===== src/rtl/alu_result_stage.sv =====
// alu_result_stage: flag generation and 2-entry in-order result FIFO behind the ALU result mux.
// Define ALU_RES_STATS_EN to add saturating pop counters res_count and zero_count.
module alu_result_stage #(
    parameter int W = 64,
    parameter int DEPTH = 2
) (
`ifdef ALU_RES_STATS_EN
    output logic [15:0]  res_count,
    output logic [15:0]  zero_count,
`endif
    input  logic         clk,
    input  logic         rst_n,
    input  logic         in_valid,
    output logic         in_ready,
    input  logic [W-1:0] in_data,
    input  logic [2:0]   in_sel,
    input  logic         in_carry,
    input  logic         in_ovf,
    output logic         out_valid,
    input  logic         out_ready,
    output logic [W-1:0] out_data,
    output logic [2:0]   out_op,
    output logic [3:0]   out_flags
);
    localparam int CW = $clog2(DEPTH + 1);
    logic [W-1:0] mem_data [DEPTH];
    logic [2:0]   mem_op   [DEPTH];
    logic [3:0]   mem_flags[DEPTH];
    logic [CW-1:0] count;
    logic wptr, rptr, push, pop, arith;
    logic [3:0] flags;
    // Carry and overflow only mean something for add (0) and sub (1).
    always_comb begin
        arith = in_sel[2:1] == 2'b00;
        flags = {in_data == '0, in_data[W-1], arith & in_carry, arith & in_ovf};
        in_ready = count < CW'(DEPTH);
        out_valid = count != '0;
        push = in_valid && in_ready;
        pop = out_valid && out_ready;
        out_data = mem_data[rptr];
        out_op = mem_op[rptr];
        out_flags = mem_flags[rptr];
    end
    always_ff @(posedge clk or negedge rst_n) begin
        if (!rst_n) begin
            count <= '0;
            wptr <= 1'b0;
            rptr <= 1'b0;
            for (int i = 0; i < DEPTH; i++) begin
                mem_data[i] <= '0;
                mem_op[i] <= '0;
                mem_flags[i] <= '0;
            end
        end else begin
            if (push) begin
                mem_data[wptr] <= in_data;
                mem_op[wptr] <= in_sel;
                mem_flags[wptr] <= flags;
                wptr <= ~wptr;
            end
            if (pop) rptr <= ~rptr;
            count <= count + CW'(push) - CW'(pop);
        end
    end
`ifdef ALU_RES_STATS_EN
    always_ff @(posedge clk or negedge rst_n) begin
        if (!rst_n) begin
            res_count <= '0;
            zero_count <= '0;
        end else begin
            if (pop && res_count != 16'hFFFF) res_count <= res_count + 16'd1;
            if (pop && out_flags[3] && zero_count != 16'hFFFF) zero_count <= zero_count + 16'd1;
        end
    end
`endif
endmodule


===== config.mk =====
export PLATFORM = ihp-sg13g2
export DESIGN_NAME = alu_result_stage
export DESIGN_NICKNAME = d
export VERILOG_FILES = /design/src/rtl/alu_result_stage.sv
export SDC_FILE = /design/constraint.sdc
export NUM_CORES = 1
export LEC_CHECK = 0
export ABC_CLOCK_PERIOD_IN_PS = 2100
export BUFFER_PORTS_ARGS = -buffer_cell sg13g2_buf_4
export CAP_MARGIN = 20
export CORE_AREA = 18 18 173 176
export CTS_BUF_LIST = sg13g2_buf_8 sg13g2_buf_16
export DETAILED_ROUTE_END_ITERATION = 10
export DIE_AREA = 0 0 191 194
export PLACE_DENSITY = 0.78
export RECOVER_POWER = 50
export REMOVE_ABC_BUFFERS = 1
export SYNTH_ARGS = -nofsm -noshare
export SYNTH_HDL_FRONTEND = slang
export SYNTH_SLANG_ARGS = --single-unit

===== constraint.sdc =====
create_clock -name clk -period 2.1 [get_ports clk]
set_input_delay 0.42 -clock clk [delete_from_list [all_inputs] [get_ports clk]]
set_output_delay 0.42 -clock clk [all_outputs]
set_load 0.005 [all_outputs]

===== ihp-sg13g2_excerpts/config.mk =====
# Excerpt of ihp-sg13g2/config.mk
# A value set with ?= is a default, which the design's own settings replace.
export DONT_USE_CELLS += \
sg13g2_lgcp_1 \
sg13g2_sighold \
sg13g2_slgcp_1 \
sg13g2_dfrbp_2
export MIN_ROUTING_LAYER    ?= Metal2
export MAX_ROUTING_LAYER    ?= Metal5

===== ihp-sg13g2_excerpts/tech.lef =====
# Excerpt of ihp-sg13g2/lef/sg13g2_tech.lef
LAYER Metal2
  TYPE ROUTING ;
  DIRECTION VERTICAL ;
  PITCH 0.48 ;
  WIDTH 0.20 ;
END Metal2
LAYER Metal3
  TYPE ROUTING ;
  DIRECTION HORIZONTAL ;
  PITCH 0.42 ;
  WIDTH 0.20 ;
END Metal3
LAYER Metal4
  TYPE ROUTING ;
  DIRECTION VERTICAL ;
  PITCH 0.48 ;
  WIDTH 0.20 ;
END Metal4
LAYER Metal5
  TYPE ROUTING ;
  DIRECTION HORIZONTAL ;
  PITCH 0.42 ;
  WIDTH 0.20 ;
END Metal5
# Excerpt of ihp-sg13g2/lef/sg13g2_stdcell.lef
SITE CoreSite
  CLASS CORE ;
  SIZE 0.48 BY 3.78 ;
END CoreSite

===== ihp-sg13g2_excerpts/setRC.tcl =====
# Excerpt of ihp-sg13g2/setRC.tcl
# kohm/um and pF/um, for estimates until the routed wires are extracted.
set_layer_rc -layer Metal2 -resistance 2.53519E-03 -capacitance 1.69121E-04
set_layer_rc -layer Metal3 -resistance 1.54329E-03 -capacitance 1.82832E-04
set_layer_rc -layer Metal4 -resistance 6.31424E-04 -capacitance 1.66454E-04
set_layer_rc -layer Metal5 -resistance 6.84051E-04 -capacitance 8.57431E-05
set_wire_rc -signal -resistance 2.07259E-03 -capacitance 1.73072E-04
set_wire_rc -clock -resistance 2.48603E-03 -capacitance 1.44812E-04

===== ihp-sg13g2_excerpts/cells.lib =====
/* An excerpt, not the whole library; the values are those that the flow read. It holds, for a
   selection of cell families, the type with the most instances after synthesis (run 1). Some cells
   of the worst setup path after synthesis (run 1) are included. Delay tables are given for some
   arcs of that path. Of an arc's conditions, only those that set its delay on the path are kept.
   Further tables are examples, with their first few index points only. Everything else is left out.
   */
/* ihp-sg13g2/lib/sg13g2_stdcell_typ_1p20V_25C.lib */
library (sg13g2_stdcell_typ_1p20V_25C) {
  delay_model : table_lookup;
  capacitive_load_unit (1,pf);
  leakage_power_unit : "1pW";
  time_unit : "1ns";
  voltage_unit : "1V";
  input_threshold_pct_fall : 50;
  input_threshold_pct_rise : 50;
  nom_temperature : 25;
  nom_voltage : 1.2;
  output_threshold_pct_fall : 50;
  output_threshold_pct_rise : 50;
  slew_lower_threshold_pct_fall : 20;
  slew_lower_threshold_pct_rise : 20;
  slew_upper_threshold_pct_fall : 80;
  slew_upper_threshold_pct_rise : 80;
  operating_conditions (sg13g2_stdcell_typ_1p20V_25C) {
    process : 1;
    temperature : 25;
    voltage : 1.2;
  }
  lu_table_template (TIMING_DELAY_7x7ds1) {
    variable_1 : input_net_transition;
    variable_2 : total_output_net_capacitance;
  }
  power_lut_template (passive_POWER_7x1ds1) {
    variable_1 : input_transition_time;
  }
  cell (sg13g2_buf_1) {
    area : 7.2576;
    pin (X) {
      direction : "output";
      function : "A";
      timing () {
        related_pin : "A";
        timing_sense : positive_unate;
        timing_type : combinational;
        cell_fall (TIMING_DELAY_7x7ds1) {
          index_1 ("0.0186, 0.0966, 0.174, 0.3294, 0.6408, 1.263, 2.5074");
          index_2 ("0.001, 0.0234, 0.039, 0.0648, 0.108, 0.18, 0.3");
          values ( \
            "0.0526983, 0.107891, 0.142774, 0.200168, 0.296146, 0.455843, 0.722237", \
            "0.0854813, 0.142136, 0.177085, 0.234525, 0.330515, 0.491617, 0.756459", \
            "0.105421, 0.163464, 0.198522, 0.256115, 0.352066, 0.511884, 0.778005", \
            "0.132725, 0.194589, 0.229552, 0.287209, 0.383192, 0.54323, 0.809102", \
            "0.16867, 0.237272, 0.27227, 0.32979, 0.425438, 0.585066, 0.851331", \
            "0.212305, 0.292907, 0.329177, 0.387075, 0.482603, 0.641712, 0.908017", \
            "0.262584, 0.362418, 0.402889, 0.463657, 0.559591, 0.719389, 0.985341" \
          );
        }
      }
    }
    pin (A) {
      direction : "input";
      capacitance : 0.00226339;
    }
  }
  cell (sg13g2_dfrbpq_1) {
    area : 48.9888;
    cell_leakage_power : 510.516;
    pin (Q) {
      direction : "output";
      function : "IQ";
    }
    pin (CLK) {
      direction : "input";
      capacitance : 0.00276968;
      internal_power () {
        rise_power (passive_POWER_7x1ds1) {
          index_1 ("0.0186, 0.0966");
          values ( \
            "0.0110468, 0.0106605" \
          );
        }
      }
    }
    pin (D) {
      direction : "input";
      capacitance : 0.00141962;
    }
    pin (RESET_B) {
      direction : "input";
      capacitance : 0.00508666;
    }
    ff (IQ,IQN) {
      clear : "RESET_B'";
      clocked_on : "CLK";
      next_state : "D";
    }
  }
  cell (sg13g2_mux2_1) {
    area : 18.144;
    cell_leakage_power : 246.339;
    pin (X) {
      direction : "output";
      function : "(!S*A0)+(S*A1)";
      timing () {
        related_pin : "S";
        timing_sense : negative_unate;
        timing_type : combinational;
        when : "(A0 * !A1)";
        cell_fall (TIMING_DELAY_7x7ds1) {
          index_1 ("0.0186, 0.0966, 0.174, 0.3294, 0.6408, 1.263, 2.5074");
          index_2 ("0.001, 0.0234, 0.039, 0.0648, 0.108, 0.18, 0.3");
          values ( \
            "0.138607, 0.204684, 0.240811, 0.299048, 0.395457, 0.555442, 0.821987", \
            "0.171992, 0.237997, 0.274246, 0.332492, 0.428918, 0.58914, 0.855724", \
            "0.193266, 0.259153, 0.295551, 0.353757, 0.450214, 0.610351, 0.876965", \
            "0.223782, 0.289763, 0.326061, 0.384371, 0.480781, 0.640974, 0.90745", \
            "0.268417, 0.334422, 0.370815, 0.429111, 0.525507, 0.685743, 0.952196", \
            "0.330238, 0.396961, 0.433315, 0.491585, 0.588106, 0.748273, 1.01484", \
            "0.412935, 0.481315, 0.517845, 0.576458, 0.672935, 0.833431, 1.0999" \
          );
        }
      }
    }
    pin (A0) {
      direction : "input";
      capacitance : 0.00278055;
    }
    pin (A1) {
      direction : "input";
      capacitance : 0.00288461;
    }
    pin (S) {
      direction : "input";
      capacitance : 0.00505031;
    }
  }
  cell (sg13g2_nor4_1) {
    area : 10.8864;
    cell_leakage_power : 99.7618;
    pin (Y) {
      direction : "output";
      function : "!(A+B+C+D)";
    }
    pin (A) {
      direction : "input";
      capacitance : 0.00298675;
    }
    pin (B) {
      direction : "input";
      capacitance : 0.003003;
    }
    pin (C) {
      direction : "input";
      capacitance : 0.00297233;
    }
    pin (D) {
      direction : "input";
      capacitance : 0.00283259;
    }
  }
}

**The excerpt's cells in the synthesized netlist (run 1)**

Cells by type:

| library cell | number | total area (sq um) |
|---|---|---|
| mux2_1 | 203 | 3,683.2 |
| dfrbpq_1 | 144 | 7,054.4 |
| nor4_1 | 16 | 174.2 |
| buf_1 | 3 | 21.8 |
| other types (19) | 58 | 885.4 |
| all cells | 424 | 11,819.0 |

**Cell delays on the worst setup path before layout (run 1)**

OpenSTA, ideal clock, no wires.

- Kind: flip-flop to output port
- Launch clock arrival: 0.0000 ns

Arc by arc:

| library cell | arc | transitions | input slew (ns) | fanout | load (pF) | arc delay (ns) |
|---|---|---|---|---|---|---|
| dfrbpq_1 | CLK to Q | rise to rise | 0.0000 | 1 | 0.0023 | 0.1511 |
| buf_1 | A to X | rise to rise | 0.0221 | 8 | 0.0237 | 0.1178 |
| buf_2 | A to X | rise to rise | 0.1050 | 10 | 0.0510 | 0.1734 |
| mux2_1 | S to X | rise to fall | 0.1130 | 2 | 0.0072 | 0.1949 |
| buf_1 | A to X | fall to fall | 0.0473 | 1 | 0.0050 | 0.0747 |

- Arrival time: 0.7118 ns
- Required time: 1.6800 ns
- Slack: 0.9682 ns

==> results.cfg, run 1 <==
[run_status]
status = finished, violations left
violations = max-fanout violations

[drt]
dr_total_vias = 4139
drt_first_pass_iters = 4
wl_per_cell_um = 33.0
ant_nets = 0
drt_iter0_markers = 214
totalWireLength_um = 22200
vias_per_cell = 6.16
remaining_drc_errors = 0

[power]
intPower_mw = 10.4
switching_share_pct = 20.5
switching_power_mw = 2.69
power.density_nw_per_um2 = 851
ir_worst_vdd_uv = 5170
p_comb_share_pct = 29.1
p_leak_nw = 678
clockPowerShare_pct = 24.8
seq_power_share_pct = 46.1

[timing]
clock.fmax_ghz = 0.544
hold_viol = 0
worstMarginPinSlew_ns = 0.470
setup_tns_ns = 0
drv_fanout = 1
rsz0062_at_grt = false
relSlewSlack_pct = 81.2
timing.hold.ws_ns = 0.220
fin_skew_ns = 0.0104
setup_violations = 0
fin_ws_ns = 0.261
finalCriticalPeriod_ns = 1.84
slew_viol_final = 0
fin_crit_sh_pct = 87.6

[setup_path]
crit_fanout = 8
endpoint_kind = primary output
crit_path_start_kind = flop
cp.arrival_ns = 1.42
worstSetupPathType = reg -> out
critPathRequiredTime_ns = 1.68

[grt]
grt_pass1_wl_um = 34100
grt-busiest-layer = Metal2
grt_max_degree = 17
grtUsageTotal_pct = 8.14
grt_pass1_vias = 4831
use_metal2_pct = 20.3
grtUsagemetal3_pct = 13.0
antenna_found_initial = 0
overflow = 0
grtUsagemetal4_pct = 0.0737

[clocking]
post_cts_resized = 0
clockBufferDepth = 3
h-tree-depth = 5
path_clk_slew_ns = 0.03
clk_latency_ns = 0.38
cts_inserted_buffers = 49
cts_tree = built
cts_sinks = 144
cts_setup_buffers = 0
clockRootBuffer = buf_8
cts_hold_buf = 0

[synthesis]
ys_seq_area_share_pct = 59.7
yosys_warnings = 1
yosysUniqueCellTypes = 23
synth-seq-cells = 144
postSynthAreaPerCell_um2 = 27.9
postSynthCellCount = 424
syn_area_um2 = 11800

[finish]
diodes = 0
area_growth_pct = 30.6
final_util_pct = 64.4
nNetsFinal = 731
drive_above_1_share_pct = 29.8

[min_path]
hp-class = in -> reg

[placement]
place_ws_ns = 0.526
dp_hpwl_um = 17100
portBuffers = 145
finalWeightedCongestion = 0.538

[floorplanning]
dieWidth_um = 191
fp.dieH_um = 194
taps = 0
io_pins = 146
initial_core_util_pct = 49.3
dieArea_um2 = 37100
core_area_um2 = 24000
rows = 41

[flow_run]
maxCapViolations = 0
## cell families after synthesis
logic type | synth area share [%]
flip-flops | 59.7
multiplexers | 31.7
AND/OR/NAND/NOR | 3.13
AO/OA/AOI/OAI | 0.722
buffers and inverters | 4.54
XOR/XNOR | 0.246
## Yosys cell counts (all sizes together)
| cell | count | area, um2 |
|---|---|---|
| inv | 1 | 5.44 |
| nand3b | 1 | 12.7 |
| nor2 | 2 | 18.1 |
| mux2 | 206 | 3740 |
| buf | 26 | 532 |
| nand4 | 4 | 43.5 |
| nand3 | 1 | 9.07 |
| nand2b | 1 | 14.5 |
| o21ai | 7 | 63.5 |
| dfrbpq | 144 | 7050 |
| or2 | 2 | 18.1 |
| nand2 | 8 | 58.1 |
| a21oi | 1 | 9.07 |
| xnor2 | 2 | 29.0 |
| nor4 | 17 | 196 |
| a21o | 1 | 12.7 |
## worst paths after layout
kind,slack (ns),endpoint,cells past startpoint,startpoint
setup / recovery,0.26,out_data[52],4,rptr
hold / removal,0.22,count[1],2,out_ready
setup reg to reg,0.48,mem_data[121],5,count[1]
hold reg to reg,0.29,mem_flags[4],2,mem_flags[4]
max in group asynchronous,1.08,mem_data[7],4,rst_n
min in group asynchronous,0.52,mem_data[59],2,rst_n
## metal layers
metal | wire, um | part of all wire (%) | vias to the layer above
Metal5 | 0 | 0 | -
Metal4 | 254 | 1.1 | 0
Metal1 | - | - | 2157
Metal3 | 9940 | 45 | 40
Metal2 | 12000 | 54 | 1942
## cell type report
cell class / instances / area [um2]
clock buffer: 49 / 1500
multi-input combinational: 253 / 4220
sequential: 144 / 7050
timing repair buffer: 209 / 2570
fill: 1091 / 8520
inverter: 1 / 5.44
clock inverter: 16 / 87.1
## layout by cell type (no fill, tap or decap), types with 4 or more instances in the layout
master / instances
buf_1: 62
buf_16: 16
buf_4: 144
buf_8: 33
dfrbpq_1: 144
inv_1: 17
mux2_1: 203
nand2_1: 8
nand4_1: 4
nor4_1: 16
o21ai_1: 7
## state kept, by name, indices dropped and copies added, names as in the netlist
name and cells:
wptr 1, mem_op 6, count 2, mem_flags 8
rptr 1, mem_data 126
## through the flow
step                power, mW  cell area (um2)  instances
global placement         9.86            13900        607
CTS                      13.3            15500        672
finish                   13.1            15400        672
floorplan                8.39            11300        398
global route             13.7            15400        672
detailed placement       9.96            13900        607
## power groups by stage
stage | combinational (mW) | clock (mW) | sequential (mW)
after global placement | 3.82 | 0 | 6.03
after floorplan | 2.37 | 0 | 6.02
after global routing | 4.12 | 3.43 | 6.15
after detailed placement | 3.87 | 0 | 6.08
after CTS | 3.91 | 3.29 | 6.07
final | 3.82 | 3.26 | 6.05
## critical path, cell delays in order, from the launching register on
cell and delay, ns:
dfrbpq_1 0.23, buf_1 0.22, buf_1 0.28, mux2_1 0.23, buf_4 0.08
(Power assumes the default switching activity.)
==> inputs of run 2 (changes only) <==
Settings changed: CORE_AREA 18 18 173 176 to 18 18 203 151, DIE_AREA 0 0 191 194 to 0 0 221 169, REMOVE_ABC_BUFFERS 1 to default.
==> results.cfg, run 2 (synthesized netlist as in run 1, its figures left out) <==
[timing]
setup_tns_ns = 0
finalCriticalPeriod_ns = 1.84
hold_viol = 0
setup_violations = 0
relSlewSlack_pct = 84.6
slew_viol_final = 0
fin_ws_ns = 0.260
clock.fmax_ghz = 0.543
fin_skew_ns = 0.00746
rsz0062_at_grt = false
timing.hold.ws_ns = 0.238
fin_crit_sh_pct = 87.6
worstMarginPinSlew_ns = 0.386
drv_fanout = 1

[setup_path]
path_buf_inv = 3
crit_path_start = rptr
endpoint_kind = primary output
reg2reg_depth = 5
crit_path_top_delay_cell = dfrbpq_1
reg2reg_slack_ns = 0.70
cp.arrival_ns = 1.42
r2r_start = count[1]
crit_family = buffers and inverters
r2r-end = mem_data[74]
worstSetupPathType = reg -> out
crit_chain = buf_2, buf_1, mux2_1, buf_4
crit_fanout = 8
crit_path_start_kind = flop
cpPeakStageDelay_ns = 0.27
critPathRequiredTime_ns = 1.68

[finish]
top_register = mem_data
area_growth_pct = 30.5
nNetsFinal = 729
layout_commonest_cell = mux2_1
largestRegisters = mem_data: 126 flops, mem_flags: 8 flops, mem_op: 6 flops
layout.cells.non_filler = 670
n_fill_cell = 1058
diodes = 0
final_area_um2 = 15400
largest_register_ffs = 126
drive_above_1_share_pct = 29.9
final_cell_mix = mux2_1 (203), buf_4 (145), dfrbpq_1 (144), buf_1 (60), buf_8 (33)

[floorplanning]
io_pins = 146
core_area_um2 = 23700
fp.dieH_um = 169
dieArea_um2 = 37300
initial_core_util_pct = 49.9
rows = 34
taps = 0
dieWidth_um = 221

[clocking]
cts_sinks = 144
path_clk_slew_ns = 0.03
cts_inserted_buffers = 49
cts_hold_buf = 0
clk_latency_ns = 0.37
cts_tree = built
clockBufferDepth = 3
h-tree-depth = 5
post_cts_resized = 0
clockRootBuffer = buf_8
cts_setup_buffers = 0

[drt]
dr_total_vias = 4157
wl_per_cell_um = 34.8
vias_per_cell = 6.20
drt_iter0_markers = 193
totalWireLength_um = 23300
ant_nets = 0
drt_first_pass_iters = 4
remaining_drc_errors = 0

[placement]
postPlaceCellArea_um2 = 13900
portBuffers = 145
finalWeightedCongestion = 0.548
dp.cells = 605
dp_hpwl_um = 18100
place_ws_ns = 0.575

[min_path]
hp-class = in -> reg
hold_path_end = count[1]
hold_start = out_ready
whs_path_depth = 2

[power]
power.density_nw_per_um2 = 855
ir_worst_vdd_uv = 7410
p_leak_nw = 667

[grt]
grtUsagemetal3_pct = 14.9
overflow = 0
antenna_found_initial = 0
grt-busiest-layer = Metal2
grtUsageTotal_pct = 8.51
grt_pass1_vias = 4820
grt_max_degree = 17
grtUsagemetal4_pct = 0
grt_pass1_wl_um = 35700
use_metal2_pct = 19.5

[synthesis]
synth_fp_nets = 497

[run_status]
violations = max-fanout violations
status = finished, violations left

[flow_run]
maxCapViolations = 0
==> run 2: changes by cell type in the layout (fill, tap and decap cells not counted) <==
cell	before	now
buf_1	62	60
buf_2	3	2
buf_4	144	145
==> run 2: worst max path at each step <==
stage | slack, ns | cells after the start | endpoint
after floorplan | 0.97 | 4 | out_flags[2]
after global placement | 0.61 | 5 | mem_flags[7]
after global routing | 0.13 | 4 | out_data[56]
final | 0.26 | 4 | out_data[33]
after detailed placement | 0.57 | 6 | mem_data[104]
after CTS | 0.22 | 4 | out_data[33]
==> run 2: layer usage <==
layer   part of all wire, %  wire, um
Metal2                   50     11700
Metal3                   50     11500
Metal4                 0.34        79
Metal5                    0         0
==> run 2: metrics by stage <==
stage	utilization [%]	power (mW)
after floorplan	-	8.26
after global placement	58.5	9.91
after detailed placement	58.5	10.0
after CTS	65.2	13.3
after global routing	65.1	13.8
final	65.1	13.2
==> run 2: report_power, final <==
part           total, mW  switching (mW)  internal (mW)
clock               3.27           0.987           2.28
combinational       3.87            1.29           2.59
sequential          6.05           0.470           5.58
==> run 2: layout make-up <==
type                       count  area [um2]  share of cell area [%]
clock buffer                  49        1500                    9.75
clock inverter                16        87.1                   0.565
inverter                       1        5.44                  0.0353
multi-input combinational    253        4220                    27.3
sequential                   144        7050                    45.7
timing repair buffer         207        2560                    16.6
==> inputs of run 3 (changes only) <==
Settings changed: PLACE_DENSITY 0.78 to default, PLACE_DENSITY_LB_ADDON from default to 0.3.
==> results.cfg, run 3 (synthesized netlist as in run 1, its figures left out) <==
[floorplanning]
fp.dieH_um = 169
dieArea_um2 = 37300
core_area_um2 = 23700
rows = 34
dieWidth_um = 221
io_pins = 146
taps = 0
initial_core_util_pct = 49.9

[setup_path]
crit_path_top_delay_cell = buf_1
crit_path_start_kind = flop
endpoint_kind = primary output
critPathMostFrequentCell = buf_1
worstSetupPathType = reg -> out
cpPeakStageDelay_ns = 0.28
crit_fanout = 8
cp.arrival_ns = 1.41
crit_chain = buf_1, buf_1, mux2_1, buf_4
crit_family = buffers and inverters
critPathRequiredTime_ns = 1.68
path_buf_inv = 3

[timing]
relSlewSlack_pct = 83.5
finalCriticalPeriod_ns = 1.83
rsz0062_at_grt = false
setup_tns_ns = 0
hold_viol = 0
fin_crit_sh_pct = 87.3
worstMarginPinSlew_ns = 0.413
setup_violations = 0
clock.fmax_ghz = 0.545
slew_viol_final = 0
fin_skew_ns = 0.00785
drv_fanout = 1

[finish]
layout_commonest_cell = mux2_1
diodes = 0
nNetsFinal = 730
layout.cells.non_filler = 671
top_register = mem_data
final_cell_mix = mux2_1 (203), dfrbpq_1 (144), buf_4 (143), buf_1 (55), buf_8 (33)
largest_register_ffs = 126
n_fill_cell = 1029
seq_area_um2 = 7050
largestRegisters = mem_data: 126 flops, mem_flags: 8 flops, mem_op: 6 flops
drive_above_1_share_pct = 30.6
area_growth_pct = 30.6
multi_input_area_um2 = 4220

[clocking]
cts_tree = built
cts_inserted_buffers = 49
path_clk_slew_ns = 0.03
cts_hold_buf = 0
cts_sinks = 144
h-tree-depth = 5
clk_latency_ns = 0.37
clockRootBuffer = buf_8
clockBufferDepth = 3
cts_setup_buffers = 0
post_cts_resized = 0

[min_path]
hp-class = in -> reg

[power]
ir_worst_vdd_uv = 19700
p_leak_nw = 670
power.density_nw_per_um2 = 855

[grt]
grt_pass1_wl_um = 35900
grt_pass1_vias = 4879
antenna_found_initial = 0
overflow = 0
grt_max_degree = 17
grtUsageTotal_pct = 8.51

[drt]
totalWireLength_um = 23700
dr_total_vias = 4220
wl_per_cell_um = 35.3
drt_first_pass_iters = 4
remaining_drc_errors = 0
vias_per_cell = 6.29
ant_nets = 0
drt_iter0_markers = 185

[placement]
dp.cells = 606
finalWeightedCongestion = 0.541
portBuffers = 145
dp_hpwl_um = 18200

[synthesis]
synth_fp_nets = 497

[flow_run]
maxCapViolations = 0

[run_status]
status = finished, violations left
violations = max-fanout violations
-- run 3: cell count changes in the layout (fill, tap and decap cells not counted) --
cell	before	now
buf_4	145	143
buf_1	60	55
buf_2	2	9
dlygate4sd2_1	0	1
-- run 3: per-stage QoR --
stage	hold slack (ns)	util [%]	power, mW	worst slack [ns]	area [um2]
final	0.232	65.2	13.2	0.266	15400
after global placement	0.275	58.6	9.92	0.510	13900
after detailed placement	0.279	58.6	10.0	0.502	13900
after global routing	0.209	65.2	13.8	0.152	15400
after CTS	0.217	65.3	13.3	0.238	15500
after floorplan	0.262	-	8.26	0.968	11800
-- run 3: where the power goes --
part / switching (mW) / internal [mW]
registers: 0.475 / 5.58
logic: 1.28 / 2.59
clock network: 0.993 / 2.28
total: 2.74 / 10.5
-- run 3: worst reg2reg max path, stage by stage, from the launching register on --
cell and delay, ns:
dfrbpq_1 0.20, nand2b_1 0.19, nor2_1 0.37, buf_1 0.31, buf_2 0.22, mux2_1 0.19
-- run 3: path summary, 6_finish.rpt --
check,from,end,slack [ns],cells after the start
worst max-delay path,rptr,out_data[9],0.27,4
worst min-delay path,out_ready,count[1],0.23,2
worst max register to register,count[1],mem_data[124],0.50,5
worst min register to register,mem_flags[4],mem_flags[4],0.29,2
max in group asynchronous,rst_n,mem_data[6],0.94,4
min in group asynchronous,rst_n,mem_data[24],0.54,2
-- run 3: layout make-up --
class,instances,share of cell area (%)
sequential,144,45.7
multi-input combinational,253,27.3
clock inverter,16,0.564
timing repair buffer,208,16.7
inverter,1,0.0353
clock buffer,49,9.74
-- run 3: per-layer routing --
layer	track usage (%)	wire, um	up-vias
Metal1	-	-	2153
Metal2	19.8	12200	2032
Metal3	14.7	11300	33
Metal4	0	150	2
Metal5	0	12	-
